`src/rtl/edge_wave_generator_pkg.sv`:
```
// Shared state encoding and decode helpers for the edge wave generator.
// The wave level is decoded straight from the state bits, so it has no separate register.
package edge_wave_generator_pkg;

  typedef enum logic [1:0] {
    IDLE_LO = 2'b00,
    HOLD_HI = 2'b01,
    IDLE_HI = 2'b10,
    HOLD_LO = 2'b11
  } wave_state_t;

  function automatic logic wave_of(input wave_state_t s);
    return s[0] ^ s[1];
  endfunction

  function automatic logic is_hold(input wave_state_t s);
    return s[0];
  endfunction

endpackage

```
`src/rtl/edge_wave_generator_if.sv`:
```
// Control/status bundle of the edge wave generator.
// Handshake: tick is a one-cycle strobe with no ready. Every high cycle is either consumed,
// queued in pending, or dropped with ovf set. en gates issue only, never queueing.
interface edge_wave_if #(
    parameter int PEND_W = 2
);
    logic              tick;
    logic              en;
    logic              clr_ovf;
    logic              wave;
    logic [PEND_W-1:0] pending;
    logic              ovf;
    logic              busy;

    modport master (
        output tick, en, clr_ovf,
        input  wave, pending, ovf, busy
    );

    modport slave (
        input  tick, en, clr_ovf,
        output wave, pending, ovf, busy
    );
endinterface

```
`src/rtl/edge_wave_generator_hold_timer.sv`:
```
// Minimum-hold timer: counts cycles while run is high and flags the last hold cycle.
// The counter returns to zero on done, so consecutive holds need no explicit re-arm.
module hold_timer #(
    parameter int MIN_HOLD = 3
) (
    input  logic clk,
    input  logic rst,
    input  logic start,
    input  logic run,
    output logic done
);
    localparam int CNT_W = (MIN_HOLD > 1) ? $clog2(MIN_HOLD) : 1;
    localparam logic [CNT_W-1:0] LAST = CNT_W'(MIN_HOLD - 1);

    logic [CNT_W-1:0] hold_cnt;

    assign done = run && (hold_cnt == LAST);

    always_ff @(posedge clk) begin
        if (rst || start) begin
            hold_cnt <= '0;
        end else if (run) begin
            hold_cnt <= done ? '0 : hold_cnt + 1'b1;
        end
    end
endmodule

```
`src/rtl/edge_wave_generator.sv`:
```
// Turns tick strobes into level toggles on wave, holding each level at least MIN_HOLD
// cycles. Ticks that cannot be issued yet wait in a saturating pending counter.
module edge_wave_generator
  import edge_wave_generator_pkg::*;
#(
    parameter int MIN_HOLD = 3,
    parameter int PEND_W   = 2
) (
    input  logic        clk,
    input  logic        rst,
    edge_wave_if.slave  bus,
    output wave_state_t state_dbg
);
    localparam logic [PEND_W-1:0] PEND_MAX = '1;

    wave_state_t       state;
    wave_state_t       state_nxt;
    logic [PEND_W-1:0] pending;
    logic              ovf;
    logic              in_idle;
    logic              pend_nz;
    logic              go;
    logic              inc;
    logic              dec;
    logic              hold_done;

    assign in_idle = ~is_hold(state);
    assign pend_nz = (pending != '0);
    assign go      = in_idle & bus.en & (bus.tick | pend_nz);
    // A tick issued directly from idle with an empty queue never touches pending.
    assign inc     = bus.tick & ~(in_idle & bus.en & ~pend_nz);
    assign dec     = in_idle & bus.en & pend_nz;

    hold_timer #(.MIN_HOLD(MIN_HOLD)) u_hold_timer (
        .clk   (clk),
        .rst   (rst),
        .start (go),
        .run   (is_hold(state)),
        .done  (hold_done)
    );

    always_ff @(posedge clk) begin
        if (rst) begin
            state <= IDLE_LO;
        end else begin
            state <= state_nxt;
        end
    end

    always_comb begin
        state_nxt = state;
        case (state)
            IDLE_LO: if (go)        state_nxt = HOLD_HI;
            HOLD_HI: if (hold_done) state_nxt = IDLE_HI;
            IDLE_HI: if (go)        state_nxt = HOLD_LO;
            HOLD_LO: if (hold_done) state_nxt = IDLE_LO;
            default:                state_nxt = IDLE_LO;
        endcase
    end

    always_ff @(posedge clk) begin
        if (rst) begin
            pending <= '0;
        end else if (inc && !dec && pending != PEND_MAX) begin
            pending <= pending + 1'b1;
        end else if (dec && !inc) begin
            pending <= pending - 1'b1;
        end
    end

    // A drop in the same cycle as clr_ovf keeps the flag set.
    always_ff @(posedge clk) begin
        if (rst) begin
            ovf <= 1'b0;
        end else if (inc && !dec && pending == PEND_MAX) begin
            ovf <= 1'b1;
        end else if (bus.clr_ovf) begin
            ovf <= 1'b0;
        end
    end

    assign bus.wave    = wave_of(state);
    assign bus.pending = pending;
    assign bus.ovf     = ovf;
    assign bus.busy    = is_hold(state) | pend_nz;
    assign state_dbg   = state;
endmodule

```
`src/flat_wrapper.sv`:
```
// flat-port wrapper written by rule: the top's interface ports become plain ports
module edge_wave_generator_flat import edge_wave_generator_pkg::*;
#(
    parameter int MIN_HOLD = 3,
    parameter int PEND_W   = 2
)
  (clk, rst, state_dbg, bus_tick, bus_en, bus_clr_ovf, bus_wave, bus_pending, bus_ovf, bus_busy);
  edge_wave_if #(.PEND_W(PEND_W)) bus_i ();
  input  logic clk;
  input  logic rst;
  output wave_state_t state_dbg;
  input wire logic [$bits(bus_i.tick)-1:0] bus_tick;
  input wire logic [$bits(bus_i.en)-1:0] bus_en;
  input wire logic [$bits(bus_i.clr_ovf)-1:0] bus_clr_ovf;
  output wire logic [$bits(bus_i.wave)-1:0] bus_wave;
  output wire logic [$bits(bus_i.pending)-1:0] bus_pending;
  output wire logic [$bits(bus_i.ovf)-1:0] bus_ovf;
  output wire logic [$bits(bus_i.busy)-1:0] bus_busy;
  assign bus_i.tick = bus_tick;
  assign bus_i.en = bus_en;
  assign bus_i.clr_ovf = bus_clr_ovf;
  assign bus_wave = bus_i.wave;
  assign bus_pending = bus_i.pending;
  assign bus_ovf = bus_i.ovf;
  assign bus_busy = bus_i.busy;
  edge_wave_generator #(.MIN_HOLD(MIN_HOLD), .PEND_W(PEND_W)) u_core (.clk(clk), .rst(rst), .bus(bus_i), .state_dbg(state_dbg));
endmodule
```
`config.mk`:
```
export PLATFORM = asap7
export DESIGN_NAME = edge_wave_generator_flat
export DESIGN_NICKNAME = d
export VERILOG_FILES = /design/src/rtl/edge_wave_generator_pkg.sv /design/src/rtl/edge_wave_generator_if.sv /design/src/rtl/edge_wave_generator_hold_timer.sv /design/src/rtl/edge_wave_generator.sv /design/src/flat_wrapper.sv
export SDC_FILE = /design/constraint.sdc
export NUM_CORES = 1
export LEC_CHECK = 0
export BUFFER_PORTS_ARGS = -buffer_cell BUFx2_ASAP7_75t_R
export CAP_MARGIN = 20
export CELL_PAD_IN_SITES_DETAIL_PLACEMENT = 0
export CELL_PAD_IN_SITES_GLOBAL_PLACEMENT = 1
export CORE_MARGIN = 2.5
export CORE_UTILIZATION = 26
export CORNER = BC
export DETAILED_ROUTE_END_ITERATION = 10
export PLACE_DENSITY = 0.58
export SLEW_MARGIN = 20
export SYNTH_ARGS = -nofsm -noshare
export SYNTH_HDL_FRONTEND = slang
export SYNTH_HIERARCHICAL = 1
export SYNTH_MINIMUM_KEEP_SIZE = 0
export SYNTH_SLANG_ARGS = --single-unit
```
`constraint.sdc`:
```
# times in ps, capacitances in fF
create_clock -name clk -period 210 [get_ports clk]
set_input_delay 42 -clock clk [delete_from_list [all_inputs] [get_ports clk]]
set_output_delay 42 -clock clk [all_outputs]
set_load 1 [all_outputs]
```
==> reports/qor_table.md, run 1 <==
| Stage | Parameter | Reported |
|:---|:---|:---|
| routing | Avg Vias per Cell | 4.35 |
| timing | Transition time of the tightest slew-check pin | 55.1 ps |
| synthesis | Arithmetic-cell share of the synthesized area counting full adders, half adders and majority gates | 0% |
| floorplan | Chip Width | 9.75 um |
| timing | Share of the clock period used by the worst path | 83.6% |
| pwr | Cell area power density | 17200 mW/mm^2 |
| synthesis | Simple logic cell fraction of the synthesized area | 25.1% |
| floorplan | I/O pin cnt | 12 |
| placement | Dpl hpwl | 97.9 um |
| pwr | Switching share of power | 28.1% |
| min path | Class of the worst hold path | input port to register |
| cts | Sinks on the clock net | 7 |
| cts | Clock tree root driver cell | BUFx2 |
| timing | Fmax | 5.70 GHz |
| synthesis | Main combinational cell family by area after synthesis | simple AND/OR/NAND/NOR gates |
| floorplan | Area of the core | 20.3 sq um |
| routing | DR iter-0 viols | 10 |
| pwr | Internal portion of total power | 0.0000955 W |
| cts | Hold Buf Count CTS | 0 |
| pwr | Logic gate share of total power | 22.3% |
| final layout | Most frequent standard cell in the layout excluding fill and tap cells | BUFx2 |
| critical path | Critical path buffers and inverters | 2 |
| floorplan | Initial core utilization | 28.9% |
| grt | First-pass GRT wire length | 186 um |
| pwr | Part of the power in registers | 44.5% |
| cts | H-tree Lvls | 1 |
| timing | Number of max-slew violations in the final report | 0 |
| grt | Pin count of the biggest net entering global routing | 9 |
| final layout | Post-route core utilization | 38.1% |
| critical path | Critical Setup Path Class | register to output port |
| synthesis | Syn_nets | 54 |
| synthesis | Number of distinct library cells after synthesis | 19 |
| timing | Total Negative Setup Slacks | 0 ps |
| final layout | NumNets Final | 69 |
| final layout | Fraction of final layout cells sized beyond drive strength 1 | 49.2% |
| status | Status | finished clean |
| routing | Detailed-route via count | 413 |
| timing | Worst max-slew margin expressed relative to the limit | 82.8% |
| cts | Number of post-CTS setup repair buffers | 0 |
| final layout | Final-layout fill cell count | 119 |
| timing | Final hold slack | 25.4 ps |
| cts | Clock input transition at the sequential cells of the worst setup and hold paths | 11 ps |
| critical path | CP Data Arrival Time | 134 ps |
| critical path | Worst path max stage delay | 53 ps |
| synthesis | Cell count after synthesis | 49 |
| pwr | Peak supply drop | 0.00360 V |
| cts | Clock latency at the later pin of the worst-skew pair | 27 ps |
| floorplan | Die area | 95.0 sq um |
| final layout | Layout Area Growth over Synthesis | 32.1% |
| pwr | P_leak | 4.43 nW |
| final layout | Leading cell types in the layout, fill and taps excluded | 15 x BUFx2, 8 x INVx1, 7 x DFFHQNx1 |
| synthesis | Count of state elements after synthesis | 7 |
| critical path | Largest delay contributor family on the critical path | flip-flops |
| grt | Via count of the first global-routing pass | 394 |
| placement | Count of port buffers added during placement | 11 |
| cts | Clock tree from TritonCTS | done |
| timing | Fin. Hold Viols | 0 |
| cts | Number of buffers created by CTS | 3 |
| routing | Number of nets with antenna violations after routing | 0 |
| grt | Overall fraction of global-route tracks in use | 1.64% |
| final layout | Diode insertion count for antenna repair | 0 |
| timing | Period minus WS final | 176 ps |
| grt | Remaining global-route overflow | 0 |
| routing | DR DRC count | 0 |
| critical path | Req. time, crit path | 168 ps |
| run | Number of maximum-capacitance constraint violations | 0 |
| cts | Count of cells resized by post-cts repair | 0 |
| timing | Unrepaired setup endpoints after global routing | no |
| timing | Setup Viol. Count Final | 0 |
| critical path | Critical Path Source Type | register |
| placement | Gpl congestion | 0.434 |
| synthesis | Sequential cell area fraction in the yosys report | 34.8% |
| critical path | Critical Path Slowest Stage Cell | DFFHQNx1 |
| routing | Detailed-routing iteration count for the pre-antenna-repair pass | 2 |
| synthesis | Number of warnings issued by yosys | 34 |
| critical path | Setup crit end kind | output port |
| pwr | Portion of total power attributed to the clock network | 33.3% |
| synthesis | Synthesized area divided by synthesized cell count | 0.120 sq um |
| cts | Maximum buffer depth of the clock tree | 2 |
| floorplan | Die Y-Extent | 9.75 um |
| routing | Routed wirelength normalized by instance count | 1.21 um |
| routing | Final routed wirelength across all metal layers | 115 um |
| synthesis | Post-synthesis share of cell area spent on xor and xnor gates | 5.47% |
| pwr | Switch Pwr | 0.0000374 W |
| synthesis | Compound-Gate Fraction of Synth Area | 23.9% |
| floorplan | Total number of placement rows | 16 |
| critical path | Worst path cell trace | INVx1 > BUFx2 |
| synthesis | Post-synthesis instance area | 5.86 sq um |
| critical path | Worst Path Max Fanout | 8 |
| timing | Clock skew after layout | 1.20 ps |
[power by group through the flow]
| stage | Combinational (W) | Clock (W) | Sequential, W |
|---|---|---|---|
| after floorplan | 0.0000243 | 0 | 0.0000587 |
| after global placement | 0.0000303 | 0 | 0.0000606 |
| after detailed placement | 0.0000301 | 0 | 0.0000606 |
| after CTS | 0.0000302 | 0.0000456 | 0.0000591 |
| after global routing | 0.0000314 | 0.0000472 | 0.0000594 |
| final | 0.0000296 | 0.0000442 | 0.0000591 |
[metal layers]
| layer | routed length [um] | part of all wire (%) | track usage (%) |
|---|---|---|---|
| M7 | 0 | 0 | 0 |
| M4 | 14 | 12 | 1.83 |
| M3 | 44 | 38 | 2.32 |
| M2 | 50 | 43 | 3.28 |
| M5 | 6 | 5.2 | 0.800 |
| M6 | 0 | 0 | 0 |
[state kept, by name, indices dropped and copies added (netlist names)]
name                          flops
u_core/state_dbg                  2
u_core/u_hold_timer/hold_cnt      2
u_core/bus.pending                2
u_core/bus.ovf                    1
[worst paths after layout]
kind | startpoint | end | slack [ps] | depth (start not counted)
max | u_core/state_dbg[0] | state_dbg[0] | 34 | 2
min | rst | u_core/bus.pending[0] | 25 | 2
max reg2reg | u_core/state_dbg[0] | u_core/state_dbg[1] | 53 | 4
min reg2reg | u_core/bus.ovf | u_core/bus.ovf | 48 | 2
[area by class of cell]
| cell class | count | area (sq um) | share of cell area (%) |
|---|---|---|---|
| multi-input cells | 31 | 3.19 | 41.2 |
| flip-flops and latches | 7 | 2.04 | 26.4 |
| well taps | 32 | 0.933 | 12.1 |
| repair buffers | 11 | 0.802 | 10.4 |
| inverters | 10 | 0.481 | 6.21 |
| clock buffers | 4 | 0.292 | 3.77 |
[kinds of logic after synthesis]
group,Yosys count
xor gates and xnor gates,2
buffers and inverters,11
AOI/OAI and AO/OA,13
DFF,7
and+or+nand+nor,16
[cells in the mapped netlist (all sizes together)]
cell / number / area share [%]
INV: 10 / 8.2
DFFHQN: 7 / 35
OA21: 6 / 10
AND3: 4 / 6.0
NAND2: 4 / 6.0
NOR2: 4 / 7.0
AND2: 2 / 3.0
AO21: 2 / 3.0
AOI21: 2 / 4.0
OA211: 2 / 4.0
BUF: 1 / 2.5
OAI22: 1 / 2.5
OR2: 1 / 1.5
OR4: 1 / 1.7
XNOR2: 1 / 2.7
XOR2: 1 / 2.7
[stage by stage]
step | instance area (sq um) | std cells | setup slack (ps) | power (W)
2_1_floorplan | 5.86 | 49 | 53.8 | 0.0000830
3_3_place_gp | 7.45 | 91 | 51.1 | 0.0000909
3_5_place_dp | 7.45 | 91 | 49.1 | 0.0000907
4_1_cts | 7.74 | 95 | 33.2 | 0.000135
5_1_grt | 7.74 | 95 | 28.0 | 0.000138
6_report | 7.74 | 95 | 34.5 | 0.000133
Power figures use the tool's default switching activity.
==> run 2, diff against run 1 <==
--- a/config.mk
+++ b/config.mk
@@ -5,6 +5,7 @@
 export SDC_FILE = /design/constraint.sdc
 export NUM_CORES = 1
 export LEC_CHECK = 0
+export ABC_AREA = 1
 export BUFFER_PORTS_ARGS = -buffer_cell BUFx2_ASAP7_75t_R
 export CAP_MARGIN = 20
 export CELL_PAD_IN_SITES_DETAIL_PLACEMENT = 0
@@ -13,7 +14,7 @@
 export CORE_UTILIZATION = 26
 export CORNER = BC
 export DETAILED_ROUTE_END_ITERATION = 10
-export PLACE_DENSITY = 0.58
+export PLACE_DENSITY = 0.59
 export SLEW_MARGIN = 20
 export SYNTH_ARGS = -nofsm -noshare
 export SYNTH_HDL_FRONTEND = slang
==> constraint.sdc (replaced) <==
# times in ps, capacitances in fF
create_clock -name clk -period 155 [get_ports clk]
set_input_delay 31 -clock clk [delete_from_list [all_inputs] [get_ports clk]]
set_output_delay 31 -clock clk [all_outputs]
set_load 1 [all_outputs]
==> run 2 against run 1 <==
Compared with the run above: design area increased by 24%; clock power is 120% higher; critical path type unchanged; flip-flop and latch count unchanged; setup slack got worse by 33 ps; largest power group is now the clock network; count of clock-buffer cells in the layout did not move.
==> reports/qor_table.md, run 2 <==
| Stage | Parameter | Reported | Change |
|:---|:---|:---|:---|
| status | Status | finished clean |  |
| synthesis | Top post-synthesis cells by area | DFFHQNx1 29%, NOR2x1 10%, NAND2x1 7.5% |  |
| final layout | NumNets Final | 84 | +22% |
| cts | Clock tree root driver cell | BUFx2 |  |
| synthesis | Post-synthesis instance area | 7.00 sq um | +19% |
| critical path | Critical Path Source Type | register |  |
| floorplan | Total number of placement rows | 18 | +2 |
| routing | Final routed wirelength across all metal layers | 124 um | +7.8% |
| critical path | Setup crit end kind | output port |  |
| run | Number of maximum-capacitance constraint violations | 0 | unchanged |
| critical path | Critical Setup Path Class | register to output port |  |
| pwr | Peak supply drop | 0.00674 V | +87% |
| timing | Setup Viol. Count Final | 0 | unchanged |
| synthesis | Syn_nets | 64 | +19% |
| cts | H-tree Lvls | 1 | unchanged |
| routing | DR DRC count | 0 | unchanged |
| grt | Overall fraction of global-route tracks in use | 1.68% | +0.041 points |
| critical path | CP Data Arrival Time | 123 ps | -11 ps |
| cts | Hold Buf Count CTS | 0 | unchanged |
| final layout | Most frequent standard cell in the layout excluding fill and tap cells | BUFx2 |  |
| min path | Terminating pin of the worst hold path | u_core/state_dbg[1] |  |
| final layout | Post-route core utilization | 38.7% | +0.51 points |
| cts | Clock latency at the later pin of the worst-skew pair | 28 ps | about the same |
| grt | Pin count of the biggest net entering global routing | 7 | -2 |
| synthesis | Top_reg_cell synth | DFFHQNx1 |  |
| synthesis | Number of distinct library cells after synthesis | 19 | unchanged |
| final layout | Leading cell types in the layout, fill and taps excluded | 13 x BUFx2, 10 x INVx1, 8 x NOR2x1 |  |
| timing | Fin. Hold Viols | 0 | unchanged |
| pwr | Switch Pwr | 0.0000681 W | +82% |
| routing | Detailed-routing iteration count for the pre-antenna-repair pass | 2 | unchanged |
| synthesis | Most frequent cells after synthesis | 10 x INVx1, 8 x NOR2x1, 7 x DFFHQNx1 |  |
| cts | Clock tree from TritonCTS | done |  |
| routing | Number of nets with antenna violations after routing | 0 | unchanged |
| synthesis | FFs w/ async S/R, synth | 0% | unchanged |
| critical path | R2R Path Start | u_core/state_dbg[0] |  |
| timing | Worst max-slew margin expressed relative to the limit | 90.1% | +7.3 points |
| cts | Sinks on the clock net | 7 | unchanged |
| timing | Fmax | 6.50 GHz |  |
| pwr | Portion of total power attributed to the clock network | 40.7% | +7.4 points |
| synthesis | Cell count after synthesis | 59 | +20% |
| cts | Clock input transition at the sequential cells of the worst setup and hold paths | 13 ps | +2 ps |
| placement | Gpl congestion | 0.461 | +6.2% |
| timing | Share of the clock period used by the worst path | 99.2% |  |
| grt | Via count of the first global-routing pass | 482 | +22% |
| timing | Final worst-path setup slack | 1.24 ps | -33.2 ps |
| grt | First-pass GRT wire length | 211 um | +13% |
| synthesis | Main combinational cell family by area after synthesis | simple AND/OR/NAND/NOR gates |  |
| synthesis | Compound-Gate Fraction of Synth Area | 16.9% | -7.0 points |
| timing | Clock skew after layout | 1.82 ps | +0.620 ps |
| routing | Routed wirelength normalized by instance count | 1.09 um | -10% |
| cts | Number of buffers created by CTS | 3 | unchanged |
| grt | Remaining global-route overflow | 0 | unchanged |
| routing | M2 Routed Length | 50 um | unchanged |
| placement | Dpl hpwl | 111 um | +13% |
| pwr | Cell area power density | 25000 mW/mm^2 | +46% |
| floorplan | Chip Width | 10.2 um | +4.5% |
| synthesis | Count of state elements after synthesis | 7 | unchanged |
| critical path | Count of cells along the worst register-to-register path | 8 | +4 |
| min path | Class of the worst hold path | input port to register |  |
| critical path | Worst Path Max Fanout | 5 | -3 |
| final layout | Area of all placed cells without fillers | 9.64 sq um | +24% |
| floorplan | Area of the core | 24.9 sq um | +23% |
| pwr | Logic gate share of total power | 26.8% | +4.5 points |
| timing | Final hold slack | 14.8 ps | -10.6 ps |
| synthesis | Area share of the largest cell type after synthesis | 29.2% | -5.7 points |
| routing | Detailed-route via count | 475 | +15% |
| final layout | Non-filler instance count after layout | 114 | +20% |
| final layout | Fraction of final layout cells sized beyond drive strength 1 | 43.6% | -5.6 points |
| pwr | Switching share of power | 28.3% | +0.12 points |
| synthesis | Top cell type by total area after synthesis | DFFHQNx1 |  |
| final layout | Layout Area Growth over Synthesis | 37.7% |  |
| timing | Unrepaired setup endpoints after global routing | yes |  |
| final layout | Diode insertion count for antenna repair | 0 | unchanged |
| synthesis | Most common cell in the netlist | INVx1 |  |
| critical path | Capture point of the worst reg-to-reg path | u_core/u_hold_timer/hold_cnt[0] |  |
| synthesis | Sequential cell area fraction in the yosys report | 29.2% | -5.7 points |
| floorplan | Die area | 104 sq um | +9.3% |
| timing | Period minus WS final | 154 ps |  |
| placement | Count of port buffers added during placement | 11 | unchanged |
| min path | Cell depth of the worst hold path | 2 | unchanged |
| pwr | P_leak | 5.78 nW | +30% |
| routing | Highest metal used | M5 |  |
| placement | Placed instance count | 108 | +19% |
| critical path | Req. time, crit path | 124 ps | -44 ps |
| placement | Placement Cell Area | 8.98 sq um | +21% |
| min path | Critical hold path startpoint | rst |  |
| timing | Transition time of the tightest slew-check pin | 31.8 ps | -23.3 ps |
| pwr | Part of the power in registers | 32.6% | -12 points |
| synthesis | Post-synthesis share of cell area spent on xor and xnor gates | 4.79% | -0.68 points |
| cts | Maximum buffer depth of the clock tree | 2 | unchanged |
| pwr | Internal portion of total power | 0.000173 W | +81% |
| routing | DR iter-0 viols | 12 | +2 |
| synthesis | Simple logic cell fraction of the synthesized area | 36.0% | +11 points |
| routing | Avg Vias per Cell | 4.17 | -4.2% |
| floorplan | Initial core utilization | 28.1% | -0.81 points |
| synthesis | Synthesized area divided by synthesized cell count | 0.119 sq um | -0.84% |
| placement | Post-placement worst setup slack | 6.13 ps | -42.9 ps |
| timing | Number of max-slew violations in the final report | 0 | unchanged |
| routing | Routed wl M3 | 49 um | +11% |
| floorplan | I/O pin cnt | 12 | unchanged |
| synthesis | Arithmetic-cell share of the synthesized area counting full adders, half adders and majority gates | 0% | unchanged |
| synthesis | Number of warnings issued by yosys | 34 | unchanged |
| critical path | Register-to-register setup slack | 6 ps | -48 ps |
| floorplan | Die Y-Extent | 10.2 um | +4.5% |
| routing | Sum of M4 wire segment lengths after detailed routing | 16 um | +14% |
==> run 2: final cells by class <==
type | instances | area, sq um
multi-input combinational | 36 | 4.04
fill | 130 | 15.3
inverter | 14 | 0.700
sequential | 7 | 2.06
tap | 36 | 1.05
clock buffer | 4 | 0.452
timing repair buffer | 17 | 1.34
==> run 2: metrics by stage <==
stage | power, W | setup TNS, ps
2_1_floorplan | 0.000126 | 0
3_3_place_gp | 0.000141 | 0
3_5_place_dp | 0.000141 | 0
4_1_cts | 0.000241 | -0.0133
5_1_grt | 0.000249 | -4.34
6_report | 0.000241 | 0
==> run 2: worst max-delay path by stage <==
stage,startpoint,depth (start not counted),end,slack (ps)
final,u_core/state_dbg[0],2,bus_wave,1
after global routing,u_core/state_dbg[0],2,bus_wave,-2
after CTS,u_core/state_dbg[0],2,bus_wave,-0.01
after detailed placement,u_core/state_dbg[0],7,u_core/state_dbg[1],6
after global placement,u_core/state_dbg[0],7,u_core/state_dbg[1],8
after floorplan,u_core/state_dbg[0],8,u_core/state_dbg[1],10
==> run 2: power groups by stage <==
stage	clock, W	combinational [W]	sequential, W
after floorplan	0	0.0000452	0.0000804
after global placement	0	0.0000606	0.0000807
after detailed placement	0	0.0000602	0.0000808
after CTS	0.0000988	0.0000633	0.0000785
after global routing	0.000103	0.0000678	0.0000788
final	0.0000981	0.0000645	0.0000785
==> run 2: cells by family (layout without fill, tap and decap cells) <==
family / count (synthesis) / after routing
DFF: 7 / 7
xor gates and xnor gates: 2 / 2
AOI/OAI and AO/OA: 11 / 11
buffers and inverters: 16 / 35
and+or+nand+nor: 23 / 23
==> run 2: layer usage <==
| layer | global-route usage [%] | vias to the layer above |
|---|---|---|
| M2 | 3.00 | 243 |
| M4 | 1.79 | 6 |
| M5 | 0.886 | 0 |
| M6 | 0 | 0 |
| M1 | - | 210 |
| M7 | 0 | - |
| M3 | 2.73 | 16 |
==> run 2: what timing repair did <==
item / in CTS / in global routing
pin swaps: 2 / 1
resized for setup: 2 / 0
endpoints found under the setup margin: 3 / 2
setup buffers: 2 / 1
==> run 2: critical path: stages, from the launching register on <==
cell	delay [ps]
DFFHQNx2	50
XOR2x2	30
BUFx3	13
